`src/rtl/uvmt_cv32e40s_obi_resp_pipe.sv`:
```
// uvmt_cv32e40s_obi_resp_pipe
// Multi-channel OBI response shim between the core's OBI master ports and the
// memory-model agents. Each channel limits outstanding transactions, queues
// memory responses in order and releases each one after RESP_DELAY cycles.
// It also produces the gntpar / rvalidpar / rchk integrity signals.
//
// Optional feature: define UVMT_CV32E40S_OBI_FAULT_INJ_EN to let a rising
// level on fault_inj_i corrupt rchk_o[0] of the next released response.
// Without the macro, fault_inj_i is ignored and rchk_o is always correct.
//
// A memory response that arrives when the channel has no request waiting at
// the memory (this includes the FIFO-full case) is dropped and latches
// protocol_err_o until reset.
module uvmt_cv32e40s_obi_resp_pipe #(
  parameter int NUM_CH          = 2,
  parameter int DATA_WIDTH      = 32,
  parameter int MAX_OUTSTANDING = 2,
  parameter int RESP_DELAY      = 0,
  localparam int CHK_W          = DATA_WIDTH/8 + 1
) (
  input  logic                                 clk_i,
  input  logic                                 rst_ni,
  input  logic [NUM_CH-1:0]                    req_i,
  input  logic [NUM_CH-1:0][31:0]              addr_i,
  output logic [NUM_CH-1:0]                    gnt_o,
  output logic [NUM_CH-1:0]                    gntpar_o,
  output logic [NUM_CH-1:0]                    rvalid_o,
  output logic [NUM_CH-1:0]                    rvalidpar_o,
  output logic [NUM_CH-1:0][DATA_WIDTH-1:0]    rdata_o,
  output logic [NUM_CH-1:0]                    err_o,
  output logic [NUM_CH-1:0][CHK_W-1:0]         rchk_o,
  output logic [NUM_CH-1:0]                    mem_req_o,
  output logic [NUM_CH-1:0][31:0]              mem_addr_o,
  input  logic [NUM_CH-1:0]                    mem_gnt_i,
  input  logic [NUM_CH-1:0]                    mem_rvalid_i,
  input  logic [NUM_CH-1:0][DATA_WIDTH-1:0]    mem_rdata_i,
  input  logic [NUM_CH-1:0]                    mem_err_i,
  input  logic [NUM_CH-1:0]                    fault_inj_i,
  output logic [NUM_CH-1:0]                    protocol_err_o
);

  localparam int OW    = $clog2(MAX_OUTSTANDING + 1);
  localparam int PW    = (MAX_OUTSTANDING > 1) ? $clog2(MAX_OUTSTANDING) : 1;
  localparam int DLY_W = (RESP_DELAY > 0) ? $clog2(RESP_DELAY + 1) : 1;

  // Per-byte even parity of the data plus the error flag in the top bit.
  function automatic logic [CHK_W-1:0] calc_rchk(input logic [DATA_WIDTH-1:0] data,
                                                 input logic err);
    logic [CHK_W-1:0] chk;
    chk = {CHK_W{1'b0}};
    for (int b = 0; b < DATA_WIDTH/8; b++) begin
      chk[b] = ^data[8*b +: 8];
    end
    chk[CHK_W-1] = err;
    return chk;
  endfunction

  // FIFO pointer advance, wrapping modulo the depth.
  function automatic logic [PW-1:0] next_ptr(input logic [PW-1:0] ptr);
    logic [PW-1:0] nxt;
    if (ptr == PW'(MAX_OUTSTANDING - 1)) begin
      nxt = {PW{1'b0}};
    end else begin
      nxt = ptr + PW'(1);
    end
    return nxt;
  endfunction

  assign mem_addr_o = addr_i;

  for (genvar g = 0; g < NUM_CH; g++) begin : g_ch
    logic [OW-1:0]         outstanding_r;
    logic [OW-1:0]         count_r;
    logic [PW-1:0]         wr_ptr_r;
    logic [PW-1:0]         rd_ptr_r;
    logic [MAX_OUTSTANDING-1:0] valid_r;
    logic [DATA_WIDTH-1:0] data_mem_r [MAX_OUTSTANDING];
    logic                  err_mem_r  [MAX_OUTSTANDING];
    logic [DLY_W-1:0]      dly_mem_r  [MAX_OUTSTANDING];
    logic                  perr_r;

    logic                  room_s;
    logic                  grant_s;
    logic                  accept_s;
    logic                  release_s;
    logic                  full_s;
    logic                  stray_s;
    logic                  drop_s;
    logic                  push_s;
    logic                  fault_apply_s;
    logic [CHK_W-1:0]      rchk_s;
    logic [DATA_WIDTH-1:0] rdata_s;
    logic                  err_s;

    // Request gating, release decision and drop detection for this channel.
    always_comb begin
      room_s    = (outstanding_r < OW'(MAX_OUTSTANDING));
      grant_s   = mem_gnt_i[g] & room_s;
      accept_s  = req_i[g] & grant_s;
      release_s = valid_r[rd_ptr_r] & (dly_mem_r[rd_ptr_r] == {DLY_W{1'b0}});
      full_s    = (count_r == OW'(MAX_OUTSTANDING));
      // No request is waiting at the memory when every outstanding one is queued.
      stray_s   = (outstanding_r <= count_r);
      drop_s    = mem_rvalid_i[g] & (full_s | stray_s);
      push_s    = mem_rvalid_i[g] & ~drop_s;
    end

`ifdef UVMT_CV32E40S_OBI_FAULT_INJ_EN
    logic fault_prev_r;
    logic fault_arm_r;

    // An arm in the same cycle as a release corrupts that release directly.
    assign fault_apply_s = fault_arm_r | (fault_inj_i[g] & ~fault_prev_r);

    // Edge detect on fault_inj_i and hold the arm until a release consumes it.
    always_ff @(posedge clk_i or negedge rst_ni) begin
      if (!rst_ni) begin
        fault_prev_r <= 1'b0;
        fault_arm_r  <= 1'b0;
      end else begin
        fault_prev_r <= fault_inj_i[g];
        if (release_s) begin
          fault_arm_r <= 1'b0;
        end else if (fault_apply_s) begin
          fault_arm_r <= 1'b1;
        end else begin
          fault_arm_r <= fault_arm_r;
        end
      end
    end
`else
    logic unused_fault_s;
    assign unused_fault_s = fault_inj_i[g];
    assign fault_apply_s  = 1'b0;
`endif

    // Response outputs are forced to zero whenever nothing is released.
    always_comb begin
      rdata_s = {DATA_WIDTH{1'b0}};
      err_s   = 1'b0;
      rchk_s  = {CHK_W{1'b0}};
      if (release_s) begin
        rdata_s = data_mem_r[rd_ptr_r];
        err_s   = err_mem_r[rd_ptr_r];
        rchk_s  = calc_rchk(data_mem_r[rd_ptr_r], err_mem_r[rd_ptr_r])
                  ^ {{(CHK_W-1){1'b0}}, fault_apply_s};
      end else begin
        rdata_s = {DATA_WIDTH{1'b0}};
      end
    end

    // Outstanding counter: grant adds, release retires, both cancel out.
    always_ff @(posedge clk_i or negedge rst_ni) begin
      if (!rst_ni) begin
        outstanding_r <= {OW{1'b0}};
      end else begin
        case ({accept_s, release_s})
          2'b10:   outstanding_r <= outstanding_r + OW'(1);
          2'b01:   outstanding_r <= (outstanding_r != {OW{1'b0}}) ? outstanding_r - OW'(1)
                                                                  : outstanding_r;
          default: outstanding_r <= outstanding_r;
        endcase
      end
    end

    // In-order response FIFO with a per-entry hold-off counter.
    always_ff @(posedge clk_i or negedge rst_ni) begin
      if (!rst_ni) begin
        wr_ptr_r <= {PW{1'b0}};
        rd_ptr_r <= {PW{1'b0}};
        count_r  <= {OW{1'b0}};
        valid_r  <= {MAX_OUTSTANDING{1'b0}};
        for (int i = 0; i < MAX_OUTSTANDING; i++) begin
          data_mem_r[i] <= {DATA_WIDTH{1'b0}};
          err_mem_r[i]  <= 1'b0;
          dly_mem_r[i]  <= {DLY_W{1'b0}};
        end
      end else begin
        for (int i = 0; i < MAX_OUTSTANDING; i++) begin
          if (valid_r[i] && (dly_mem_r[i] != {DLY_W{1'b0}})) begin
            dly_mem_r[i] <= dly_mem_r[i] - DLY_W'(1);
          end
        end
        if (release_s) begin
          valid_r[rd_ptr_r] <= 1'b0;
          rd_ptr_r          <= next_ptr(rd_ptr_r);
        end
        // A freshly pushed entry starts its hold-off and cannot release this cycle.
        if (push_s) begin
          data_mem_r[wr_ptr_r] <= mem_rdata_i[g];
          err_mem_r[wr_ptr_r]  <= mem_err_i[g];
          dly_mem_r[wr_ptr_r]  <= DLY_W'(RESP_DELAY);
          valid_r[wr_ptr_r]    <= 1'b1;
          wr_ptr_r             <= next_ptr(wr_ptr_r);
        end
        case ({push_s, release_s})
          2'b10:   count_r <= count_r + OW'(1);
          2'b01:   count_r <= count_r - OW'(1);
          default: count_r <= count_r;
        endcase
      end
    end

    // Sticky protocol error for responses the channel was not expecting.
    always_ff @(posedge clk_i or negedge rst_ni) begin
      if (!rst_ni) begin
        perr_r <= 1'b0;
      end else if (drop_s) begin
        perr_r <= 1'b1;
      end else begin
        perr_r <= perr_r;
      end
    end

    assign mem_req_o[g]      = req_i[g] & room_s;
    assign gnt_o[g]          = grant_s;
    assign gntpar_o[g]       = ~grant_s;
    assign rvalid_o[g]       = release_s;
    assign rvalidpar_o[g]    = ~release_s;
    assign rdata_o[g]        = rdata_s;
    assign err_o[g]          = err_s;
    assign rchk_o[g]         = rchk_s;
    assign protocol_err_o[g] = perr_r;
  end

endmodule

```
`config.mk`:
```
export PLATFORM = ihp-sg13g2
export DESIGN_NAME = uvmt_cv32e40s_obi_resp_pipe
export DESIGN_NICKNAME = d
export VERILOG_FILES = /design/src/rtl/uvmt_cv32e40s_obi_resp_pipe.sv
export SDC_FILE = /design/constraint.sdc
export NUM_CORES = 1
export LEC_CHECK = 0
export ABC_AREA = 0
export BUFFER_PORTS_ARGS = -buffer_cell sg13g2_buf_2
export CAP_MARGIN = 20
export CORE_MARGIN = 25
export CORE_UTILIZATION = 50
export DETAILED_ROUTE_END_ITERATION = 8
export GPL_TIMING_DRIVEN = 0
export PLACE_DENSITY = 0.87
export REMOVE_ABC_BUFFERS = 1
export SETUP_SLACK_MARGIN = 0.4
export SLEW_MARGIN = 20
export SYNTH_ARGS = -nofsm -noshare
export SYNTH_HDL_FRONTEND = slang
export SYNTH_SLANG_ARGS = --single-unit
```
`constraint.sdc`:
```
create_clock -name clk_i -period 2.7 [get_ports clk_i]
set_input_delay 0.27 -clock clk_i [delete_from_list [all_inputs] [get_ports clk_i]]
set_output_delay 0.27 -clock clk_i [all_outputs]
set_load 0.05 [all_outputs]
```
**Yosys cells after proc, flatten, opt, wreduce, memory -nomap -nowiden**

Cells that the tools add are included.

- Multiplexer cells: 68
- Add/subtract/negate cells: 16
- Divide/modulo/power cells: 0
- Equality and inequality tests: 12
- Reductions and logical operators: 26
- Order comparisons: 18
- Shift operators: 0
- Multiply operators: 0
- Bitwise operators: 36

Operators with widths:

| kind | number |
|---|---|
| two-way mux 32 bit | 10 |
| bitwise mux 64 bit | 2 |
| demux 32 bit (select 1 bit) | 2 |
| parity 8 bit | 8 |
| two-way mux 1 bit | 32 |
| two-way mux 2 bit | 8 |
| one-hot mux 2 bit (2 select lines) | 4 |
| AND 1 bit | 12 |
| equality test 2 bit, second input constant | 6 |
| nonzero test 2 bit | 6 |
| logical AND 1 bit | 10 |
| two-way mux 5 bit | 2 |
| adder 2 x 1 -> 2 bit, second input constant | 4 |
| AND 2 bit | 4 |
| equality test 2 x 1 -> 1 bit, second input constant | 4 |
| greater-or-equal comparator 2 bit, second input constant | 4 |
| < comparator 1 x 2 -> 1 bit, second input constant | 4 |
| NOT 1 bit | 8 |
| NOT 1 -> 2 bit | 4 |
| NOT 2 bit | 4 |
| subtractor 2 x 1 -> 2 bit, second input constant | 4 |
| demux 1 bit (select 1 bit) | 6 |
| adder 1 bit, second input constant | 4 |
| bitwise mux 2 bit | 2 |
| other kinds (9) | 22 |

- Output and inout port bits: 152
- Latch bits: 0
- Bits of input ports: 140
- Memories: 0
- Memory bits (writable): 0
- Memory bits (read-only): 0
- Word-level logic and storage cells: 200
- Register bits after elaboration: 154

**Depth between registers and ports, before layout**

Gate-level depths: netlist of run 1.

- Depth in word-level cells: 9
- Gate-level depth with buffers: 8
- Depth with buffers taken out: 5

**Worst setup path before layout of run 1**

Ideal clock, no wire load.

- Path kind: register to output
- Start point: register g_ch[0].rd_ptr_r
- End point: output port rchk_o[0] (netlist name)
- Data required time: 2.430 ns
- Arrival time: 1.105 ns
- Path buffers: 2
- Stages on the path, launching flop included: 7
- Slack: 1.325 ns
- Cell sequence: dfrbpq_1 buf_4 buf_2 mux2_1 xnor2_1 xnor2_1 nor2_1

RTL lines:

| item | RTL line | text |
|---|---|---|
| from (decl) | 75 | `logic [PW-1:0] rd_ptr_r;` |
| from (signal assigned) | 170 | `rd_ptr_r <= {PW{1'b0}};` |
| from (signal assigned) | 186 | `rd_ptr_r <= next_ptr(rd_ptr_r);` |
| to (decl) | 31 | `output logic [NUM_CH-1:0][CHK_W-1:0] rchk_o,` |

==> metrics, run 1 <==
core area 0.0309 sq mm; Detail Route Antenna Nets 0; # Taps 0; setup violators final 0; Least-Margin Pin Slew 0.293 ns; Worst Hold Class in2reg; GR Overflow Total 0; Synth area leader dfrbpq_1; fin crit period 2.17 ns; DRC viols 0; Die Ht 228 um; peak supply drop 0.00794 V; nets 1155; vias post-DR 6202; Yosys cell types 31; area delta synth->final 14.6%; worst endpoint required time 2.43 ns; CTS root buf buf_8; WL per Instance 34.7 um; Via density 6.09; crit path DAT 1.90 ns; Setup WS post-layout 0.535 ns; Cells after DPL 963; worst skew pair latency 0.37 ns; unrepaired setup endpoints after global routing yes; Max Freq 462 MHz; vias in the first global route 6813; # diodes 0; largest net degree at the start of global routing 17; DRT iter0 DRCs 298; hpwl dp 28.0 mm; # port buffers 161; Synth top area share 47.5%; layout cell share with drive strength beyond 1 23.7%; Non-Filler Instances 1019; final WL 35.4 mm; Power Dens Cells 543 mW/mm^2; Synth Instances 833; syn avg cell area 19.1 sq um; CTS max path bufs 3; failing checks fanout limit; clk_skew 0.00496 ns; Global Route Usage Sum 9.01%; most frequent cells in the layout 175 x buf_2, 162 x mux2_1, 154 x dfrbpq_1, 94 x xnor2_1, 80 x nor2_1; Critical Path Start Type flip-flop; CTS buffer count 49; max_cap viols 0; die footprint 0.0521 sq mm; Final Max Tran Viols 0; commonest non-fill, non-tap cell in the layout buf_2; top post-synthesis cells by area dfrbpq_1 48%, mux2_1 19%, xnor2_1 8.6%, nor2b_1 4.1%, a21oi_1 4.0%; max-fanout violation count 1; initial core utilization 51.4%; Chip Width 228 um; clock-pin slew on the worst setup and hold paths 0.03 ns; Synthesis Warnings 1; register area share after synthesis 47.5%; H-tree depth 5; DP Worst Slack 0.560 ns; first-pass GRT wire length 52.0 mm; GP Congestion 0.566; period utilization 80.2%; status finished, violations left; worst-path maximum fanout 8; clock sinks 154; initial antenna violation count 0; DRT Pass-1 Iters 4; Site Rows 46; Synth Register Bits 154; Crit Path Category reg2out; synthesized cell area 0.0159 sq mm; I/O pin cnt 292; CP Capture Type output pin; static leakage 929 nW; Fin. Hold Viols 0; CTS tree built; relative slew slack 88.3%
path summary, 6_finish.rpt:
| check | to | slack [ns] | startpoint | cells after the start |
|---|---|---|---|---|
| setup / recovery | rdata_o[31] | 0.53 | g_ch[0].rd_ptr_r$_DFFE_PN0P_ | 10 |
| hold / removal | g_ch[1].data_mem_r[52]$_DFFE_PN0P_ | 0.1 | mem_rdata_i[52] | 2 |
| setup reg to reg | g_ch[1].data_mem_r[11]$_DFFE_PN0P_ | 1.03 | g_ch[1].count_r[0]$_DFFE_PN0P_ | 7 |
| hold reg to reg | g_ch[0].perr_r$_DFFE_PN0P_ | 0.28 | g_ch[0].perr_r$_DFFE_PN0P_ | 2 |
| max in group asynchronous | g_ch[1].data_mem_r[27]$_DFFE_PN0P_ | 1.52 | rst_ni | 6 |
| min in group asynchronous | g_ch[0].data_mem_r[45]$_DFFE_PN0P_ | 0.40 | rst_ni | 3 |
cell usage after synthesis (all sizes together):
cell type and n:
a21o 2, a21oi 72, a22oi 2, and2 2, and3 2, buf 125, dfrbpq 154, inv 18
mux2 166, nand2 6, nand2b 4, nand3 8, nand3b 2, nand4 2, nor2 82, nor2b 72
nor3 2, nor4 4, o21ai 14, xnor2 94
per-stage QoR:
step | hold slack (ns) | util [%] | power [mW] | setup TNS, ns | cell area [sq um]
CTS | 0.0775 | 58.8 | 9.89 | 0 | 18100
global route | 0.0708 | 58.9 | 10.3 | 0 | 18200
detailed placement | 0.272 | 53.7 | 7.32 | 0 | 16600
finish | 0.0971 | 58.9 | 9.88 | 0 | 18200
global placement | 0.273 | 51.5 | 7.19 | -92.24 | 15900
floorplan | 0.263 | - | 6.75 | -45.12 | 14400
state kept, by name (all words and copies together), names as in the netlist:
register / cells
g_ch.count_r: 4
g_ch.data_mem_r: 128
g_ch.dly_mem_r: 4
g_ch.err_mem_r: 4
g_ch.outstanding_r: 4
g_ch.perr_r: 2
g_ch.rd_ptr_r: 2
g_ch.valid_r: 4
g_ch.wr_ptr_r: 2
layout make-up:
cell class,count,area [sq um]
Inverter,18,105
Multi-Input combinational cell,536,6800
Clock buffer,49,1500
Clock inverter,6,32.7
Sequential cell,154,7540
Timing Repair Buffer,256,2200
Fill cell,1577,12700
where the power goes:
part	switching [mW]	total, mW	internal [mW]
clock	0.789	2.55	1.76
sequential	0.471	4.70	4.23
combinational	1.04	2.63	1.58
total	2.30	9.88	7.58
critical path: stages, from the launching register on:
cell and delay (ns):
dfrbpq_1 0.17, buf_1 0.13, buf_2 0.13, buf_2 0.13, nor2b_2 0.14, a22oi_1 0.13
buf_2 0.15, buf_1 0.14, buf_2 0.15, nor2_1 0.08, buf_2 0.16
logic make-up (layout without fill, tap and decap cells):
logic type             Yosys count  in the layout  share of synthesized area (%)
multiplexers                   166            166                           19.0
XOR/XNOR                        94             94                           8.59
flip-flops                     154            154                           47.5
AND/OR/NAND/NOR                186            186                           9.91
buffers and inverters          143            329                           9.68
AO/OA/AOI/OAI                   90             90                           5.28
routing by layer:
metal | global-route usage, % | vias to the layer above | wire length (um)
Metal2 | 19.8 | 2864 | 16900
Metal3 | 15.3 | 126 | 16600
Metal4 | 0.245 | 30 | 746
Metal1 | - | 3182 | -
Metal5 | 1.05 | - | 1140
repair_timing:
item	4_1_cts	5_1_grt
hold buffers	0	0
endpoints found under the setup margin	53	44
setup buffers	0	1
gates resized for setup	12	10
pin swaps	0	2
Note: power is estimated with default switching activity, not from simulation.
==> inputs of run 2 (changes only) <==
ABC_AREA = 1   (was 0)
PLACE_DENSITY = 0.86   (was 0.87)
clock period = 2 ns   (was 2.7 ns; I/O delays follow)
==> run 2 against run 1 <==
Effect of this change: the flow finishes with violations (fanout limit, setup timing); worst hold slack worse by 0.084 ns; clock skew up 0.0013 ns; design area up 36%; sequential cell count stayed put; non-clock buffer count rose by 174; routed wire length up 46%; register-to-register slack got worse by 1.1 ns; global-route usage up 2.7 points; sequential share of layout area is 11 points lower; count of clock-buffer cells in the layout unchanged; total power increased by 130%; combinational power grew to 4.9 times the previous value; critical path type is now reg2reg; critical endpoint is now g_ch[0].valid_r[1]$_DFF_PN0_.
==> metrics, run 2 <==
status finished, violations left; failing checks fanout limit, setup timing; Pint 14.8 mW; GR Overflow Total 0; Multi-input gate area 0.00785 sq mm; initial core utilization 51.0%; Synth Flop Type dfrbpq_1; CP bufs+invs 24; Chip Width 235 um; clk_skew 0.00623 ns; CP Capture Type flip-flop; clock sinks 154; layout cell share with drive strength beyond 1 31.7%; Via density 6.15; worst-path maximum fanout 4; relative slew slack 88.7%; fin area 0.0247 sq mm; Top reg by flops g_ch.data_mem_r; nets 1753; fin crit period 2.10 ns; CTS tree built; Die Ht 235 um; max-fanout violation count 1; Worst Hold Class in2reg; Synth Instances 1264; Sw Ratio 35.8%; Comb power frac 55.8%; # port buffers 161; Global Route Usage Sum 11.7%; DRT iter0 DRCs 752; peak supply drop 0.0100 V; max incr delay on CP 0.19 ns; Max Freq 476 MHz; H-tree depth 5; Final Max Tran Viols 0; Critical Path Start Type flip-flop; Least-Margin Pin Slew 0.284 ns; period utilization 105%; NetSw 8.26 mW; worst endpoint required time 2.24 ns; core area 0.0334 sq mm; area delta synth->final 44.8%; Power Dens Cells 936 mW/mm^2; DRC viols 0; Detail Route Antenna Nets 0; Crit Path Category reg2reg; flip-flop and latch area 0.00754 sq mm; register area share after synthesis 44.3%; largest net degree at the start of global routing 17; I/O pin cnt 292; vias post-DR 9948; WL per Instance 32.0 um; unrepaired setup endpoints after global routing yes; setup violators final 3; Setup WS post-layout -0.0994 ns; final WL 51.8 mm; crit path DAT 2.34 ns; hpwl dp 31.6 mm; DP Worst Slack -0.477 ns; Yosys cell types 25; Fin. Hold Viols 0; Synth top area share 44.3%; CTS max path bufs 3; Site Rows 48; CTS buffer count 49; Area after DPL 0.0179 sq mm; first-pass GRT wire length 72.7 mm; initial antenna violation count 0; CP top delay family buffers and inverters; Setup TNS -0.148 ns; clock-pin slew on the worst setup and hold paths 0.03 ns; top post-synthesis cells by area dfrbpq_1 44%, nand2_1 19%, xnor2_1 5.4%, o21ai_1 4.7%, nor2_1 4.3%; Synth Register Bits 154; Synthesis Warnings 1; Synth area leader dfrbpq_1; DRT Pass-1 Iters 5; Cells after DPL 1416; commonest non-fill, non-tap cell in the layout nand2_1; # diodes 0; clock power share 15.3%; Non-Filler Instances 1617; synthesized cell area 0.0170 sq mm; Reg power frac 29.0%; Post-synth top cells 450 x nand2_1, 154 x dfrbpq_1, 124 x inv_1; max_cap viols 0; crit-path most repeated cell buf_2; static leakage 841 nW; CTS root buf buf_8; Fill cells 1312; GP Congestion 0.513; die footprint 0.0550 sq mm; CP max stage cell dfrbpq_1; vias in the first global route 9614; syn avg cell area 13.5 sq um; most frequent cells in the layout 355 x nand2_1, 154 x dfrbpq_1, 130 x inv_1, 121 x buf_1, 120 x buf_8; max FFs per register 128; # Taps 0; worst skew pair latency 0.37 ns; count leader, synth nand2_1
-- run 2: path summary, 6_finish.rpt --
kind                                           startpoint                                 end  slack [ns]  cells past startpoint
max                          g_ch[0].rd_ptr_r$_DFFE_PN0P_        g_ch[0].valid_r[1]$_DFF_PN0_        -0.1                     26
min                                       mem_rdata_i[41]  g_ch[1].data_mem_r[41]$_DFFE_PN0P_        0.01                      3
max reg2reg                  g_ch[0].rd_ptr_r$_DFFE_PN0P_        g_ch[0].valid_r[1]$_DFF_PN0_        -0.1                     26
min reg2reg                g_ch[1].count_r[1]$_DFFE_PN0P_      g_ch[1].count_r[1]$_DFFE_PN0P_        0.28                      1
max in group asynchronous                          rst_ni  g_ch[0].data_mem_r[45]$_DFFE_PN0P_        1.00                      5
min in group asynchronous                          rst_ni  g_ch[0].data_mem_r[48]$_DFFE_PN0P_        0.30                      3
-- run 2: routing by layer --
metal	GRT usage (%)	routed length (um)	part of all wire, %	up-vias
Metal3	15.4	18700	36	685
Metal1	-	-	-	4594
Metal2	29.5	25700	50	4631
Metal4	2.09	5540	11	38
Metal5	1.58	1840	3.5	-
-- run 2: stage by stage --
stage,hold WS (ns),utilization (%),power (mW)
detailed placement,0.272,53.5,14.5
CTS,0.0000980,71.4,21.5
global route,0.00338,73.9,24.1
floorplan,0.260,-,12.4
global placement,0.271,50.9,14.0
finish,0.0136,73.9,23.1
-- run 2: cells by family (layout without fill, tap and decap cells) --
kind of cell / after synthesis / in the layout / share of synthesized area (%)
buffers and inverters: 263 / 616 / 13.3
muxes: 4 / 4 / 0.426
and+or+nand+nor: 619 / 619 / 27.5
DFF: 154 / 154 / 44.3
AOI/OAI and AO/OA: 144 / 144 / 7.72
xor gates and xnor gates: 80 / 80 / 6.82
-- run 2: timing repair --
item | CTS | global route
setup endpoints to repair | 127 | 143
gates resized for setup | 468 | 92
hold buffers | 45 | 2
hold endpoints to repair | 72 | 3
pin swaps | 50 | 26
cloned | 0 | 0
setup buffers | 76 | 23
-- run 2: cell type report --
type / instances / area share (%)
multi-input combinational: 847 / 31.8
inverter: 131 / 3.12
clock inverter: 6 / 0.132
clock buffer: 49 / 6.10
sequential: 154 / 30.6
timing repair buffer: 430 / 28.2
-- run 2: power groups by stage --
stage               registers [mW]  clock network, mW  logic, mW
floorplan                     6.60                  0       5.81
global placement              6.74                  0       7.23
detailed placement            6.61                  0       7.93
CTS                           6.60               3.47       11.4
global route                  6.77               3.66       13.7
finish                        6.69               3.52       12.9
-- run 2: tightest hold or removal path: cells and delay by family --
family,cells,cell delay (ns)
compound gates,1,0.04
simple gates,1,0.04
buf+inv,1,0.06
==> inputs of run 3 (changes only) <==
CORE_MARGIN = 24   (was 25)
GPL_TIMING_DRIVEN = unset   (was 0)
==> run 3 against run 2 <==
Effect of this change: the flow finishes with violations (fanout limit); sequential share of layout area is 1.5 points higher; die area down 1.7%; non-clock buffer count is 31 lower; combinational power is 6% lower; sequential cell count is the same; global-route usage decreased by 1.3 points; core utilization decreased by 3.6 points; largest power group unchanged; highest routed layer unchanged.
==> metrics, run 3 (synthesis results as in run 2) <==
status finished, violations left; failing checks fanout limit; vias post-DR 9736; Critical Path Start Type flip-flop; clk_skew 0.00625 ns; final WL 50.0 mm; Multi-input gate area 0.00796 sq mm; Worst Hold Class in2reg; power after layout 22.3 mW; largest net degree at the start of global routing 17; max incr delay on CP 0.24 ns; worst skew pair latency 0.37 ns; CTS root buf buf_8; period utilization 89.8%; Final Max Tran Viols 0; peak supply drop 0.0394 V; Crit Path Category reg2out; WL per Instance 31.5 um; sequence of cells on the critical path buf_8 > buf_1 > nand2_1 > nand2_1 > nand2_1 > nand2_2 > nand2_1 > nand2_1 > nand2_1 > nand2_2 > nor2b_2 > buf_8; layout cell share with drive strength beyond 1 32.7%; Non-Filler Instances 1586; Fin. Hold Viols 0; CTS buffer count 49; setup violators final 0; CP bufs+invs 3; relative slew slack 88.2%; DRC viols 0; CTS max path bufs 3; initial antenna violation count 0; CP max stage cell dfrbpq_2; Least-Margin Pin Slew 0.296 ns; worst endpoint required time 1.80 ns; crit-path most repeated cell nand2_1; max_cap viols 0; unrepaired setup endpoints after global routing yes; initial core utilization 50.9%; Max Freq 557 MHz; max-fanout violation count 1; # diodes 0; Detail Route Antenna Nets 0; clock sinks 154; CP top delay family simple AND/OR/NAND/NOR gates; first-pass GRT wire length 64.8 mm; # Taps 0; GR Overflow Total 0; commonest non-fill, non-tap cell in the layout nand2_1; clock-pin slew on the worst setup and hold paths 0.03 ns; max FFs per register 128; flip-flop and latch area 0.00755 sq mm; CP Capture Type output pin; Power Dens Cells 948 mW/mm^2; GP Congestion 0.518; fin crit period 1.80 ns; most frequent cells in the layout 317 x nand2_1, 152 x dfrbpq_1, 151 x nand2_2, 130 x inv_1, 127 x buf_8; vias in the first global route 9073; Die Ht 233 um; Fill cells 1371; CTS tree built; # port buffers 161; core area 0.0334 sq mm; DRT iter0 DRCs 759; Top reg by flops g_ch.data_mem_r; H-tree depth 5; static leakage 891 nW; Cells after DPL 1407; Global Route Usage Sum 10.4%; hpwl dp 30.9 mm; I/O pin cnt 292; nets 1722; Via density 6.14; area delta synth->final 38.1%; Site Rows 48; crit path DAT 1.60 ns; worst-path maximum fanout 4; Chip Width 233 um; DRT Pass-1 Iters 5; die footprint 0.0541 sq mm
==> run 3: timing repair <==
| action | in CTS | in global routing |
|---|---|---|
| hold buffers | 38 | 0 |
| hold endpoints to repair | 59 | 0 |
| pin swaps | 44 | 66 |
| setup buffers | 32 | 54 |
| gates resized for setup | 228 | 251 |
| setup endpoints to repair | 48 | 101 |
==> run 3: tightest hold or removal path: stages <==
cell	delay (ns)
buf_2	0.06
inv_1	0.04
a21oi_1	0.05
==> run 3: per-stage QoR <==
step	util, %	TNS [ns]	cell area, sq um	setup slack, ns	hold slack [ns]
floorplan	-	-21.07	15500	-0.635	0.260
global placement	53.4	0	17900	0.474	0.270
detailed placement	53.4	0	17900	0.438	0.276
CTS	64.0	0	21400	0.306	0.000947
global route	70.3	0	23500	0.0934	0.00480
finish	70.3	0	23500	0.204	0.0207
==> run 3: final cells by class <==
cell class / instances / share of cell area, %
multi-input combinational: 847 / 33.8
sequential: 154 / 32.1
timing repair buffer: 399 / 24.3
clock buffer: 49 / 6.40
inverter: 131 / 3.21
clock inverter: 6 / 0.139
==> run 3: path summary, 6_finish.rpt <==
| kind | start | to | slack, ns | cells after the start |
|---|---|---|---|---|
| worst max-delay path | g_ch[1].rd_ptr_r$_DFFE_PN0P_ | rchk_o[7] | 0.20 | 12 |
| worst min register to register | g_ch[1].perr_r$_DFFE_PN0P_ | g_ch[1].perr_r$_DFFE_PN0P_ | 0.28 | 1 |
| worst max register to register | g_ch[1].outstanding_r[1]$_DFFE_PN0P_ | g_ch[1].data_mem_r[8]$_DFFE_PN0P_ | 0.52 | 8 |
| min in group asynchronous | rst_ni | g_ch[1].perr_r$_DFFE_PN0P_ | 0.11 | 1 |
| worst min-delay path | mem_rdata_i[23] | g_ch[0].data_mem_r[23]$_DFFE_PN0P_ | 0.02 | 3 |
| max in group asynchronous | rst_ni | g_ch[1].data_mem_r[3]$_DFFE_PN0P_ | 1.18 | 4 |
==> run 3: per-layer routing <==
layer	track usage [%]	vias to the layer above	wire [um]	part of all wire [%]
Metal1	-	4528	-	-
Metal2	25.7	4583	25200	50
Metal3	14.7	595	18000	36
Metal4	0.730	30	4960	9.9
Metal5	1.56	-	1810	3.6
==> run 3: power breakdown <==
group          internal, mW  switching, mW
clock                  2.38           1.10
sequential             6.17          0.546
combinational          5.54           6.56
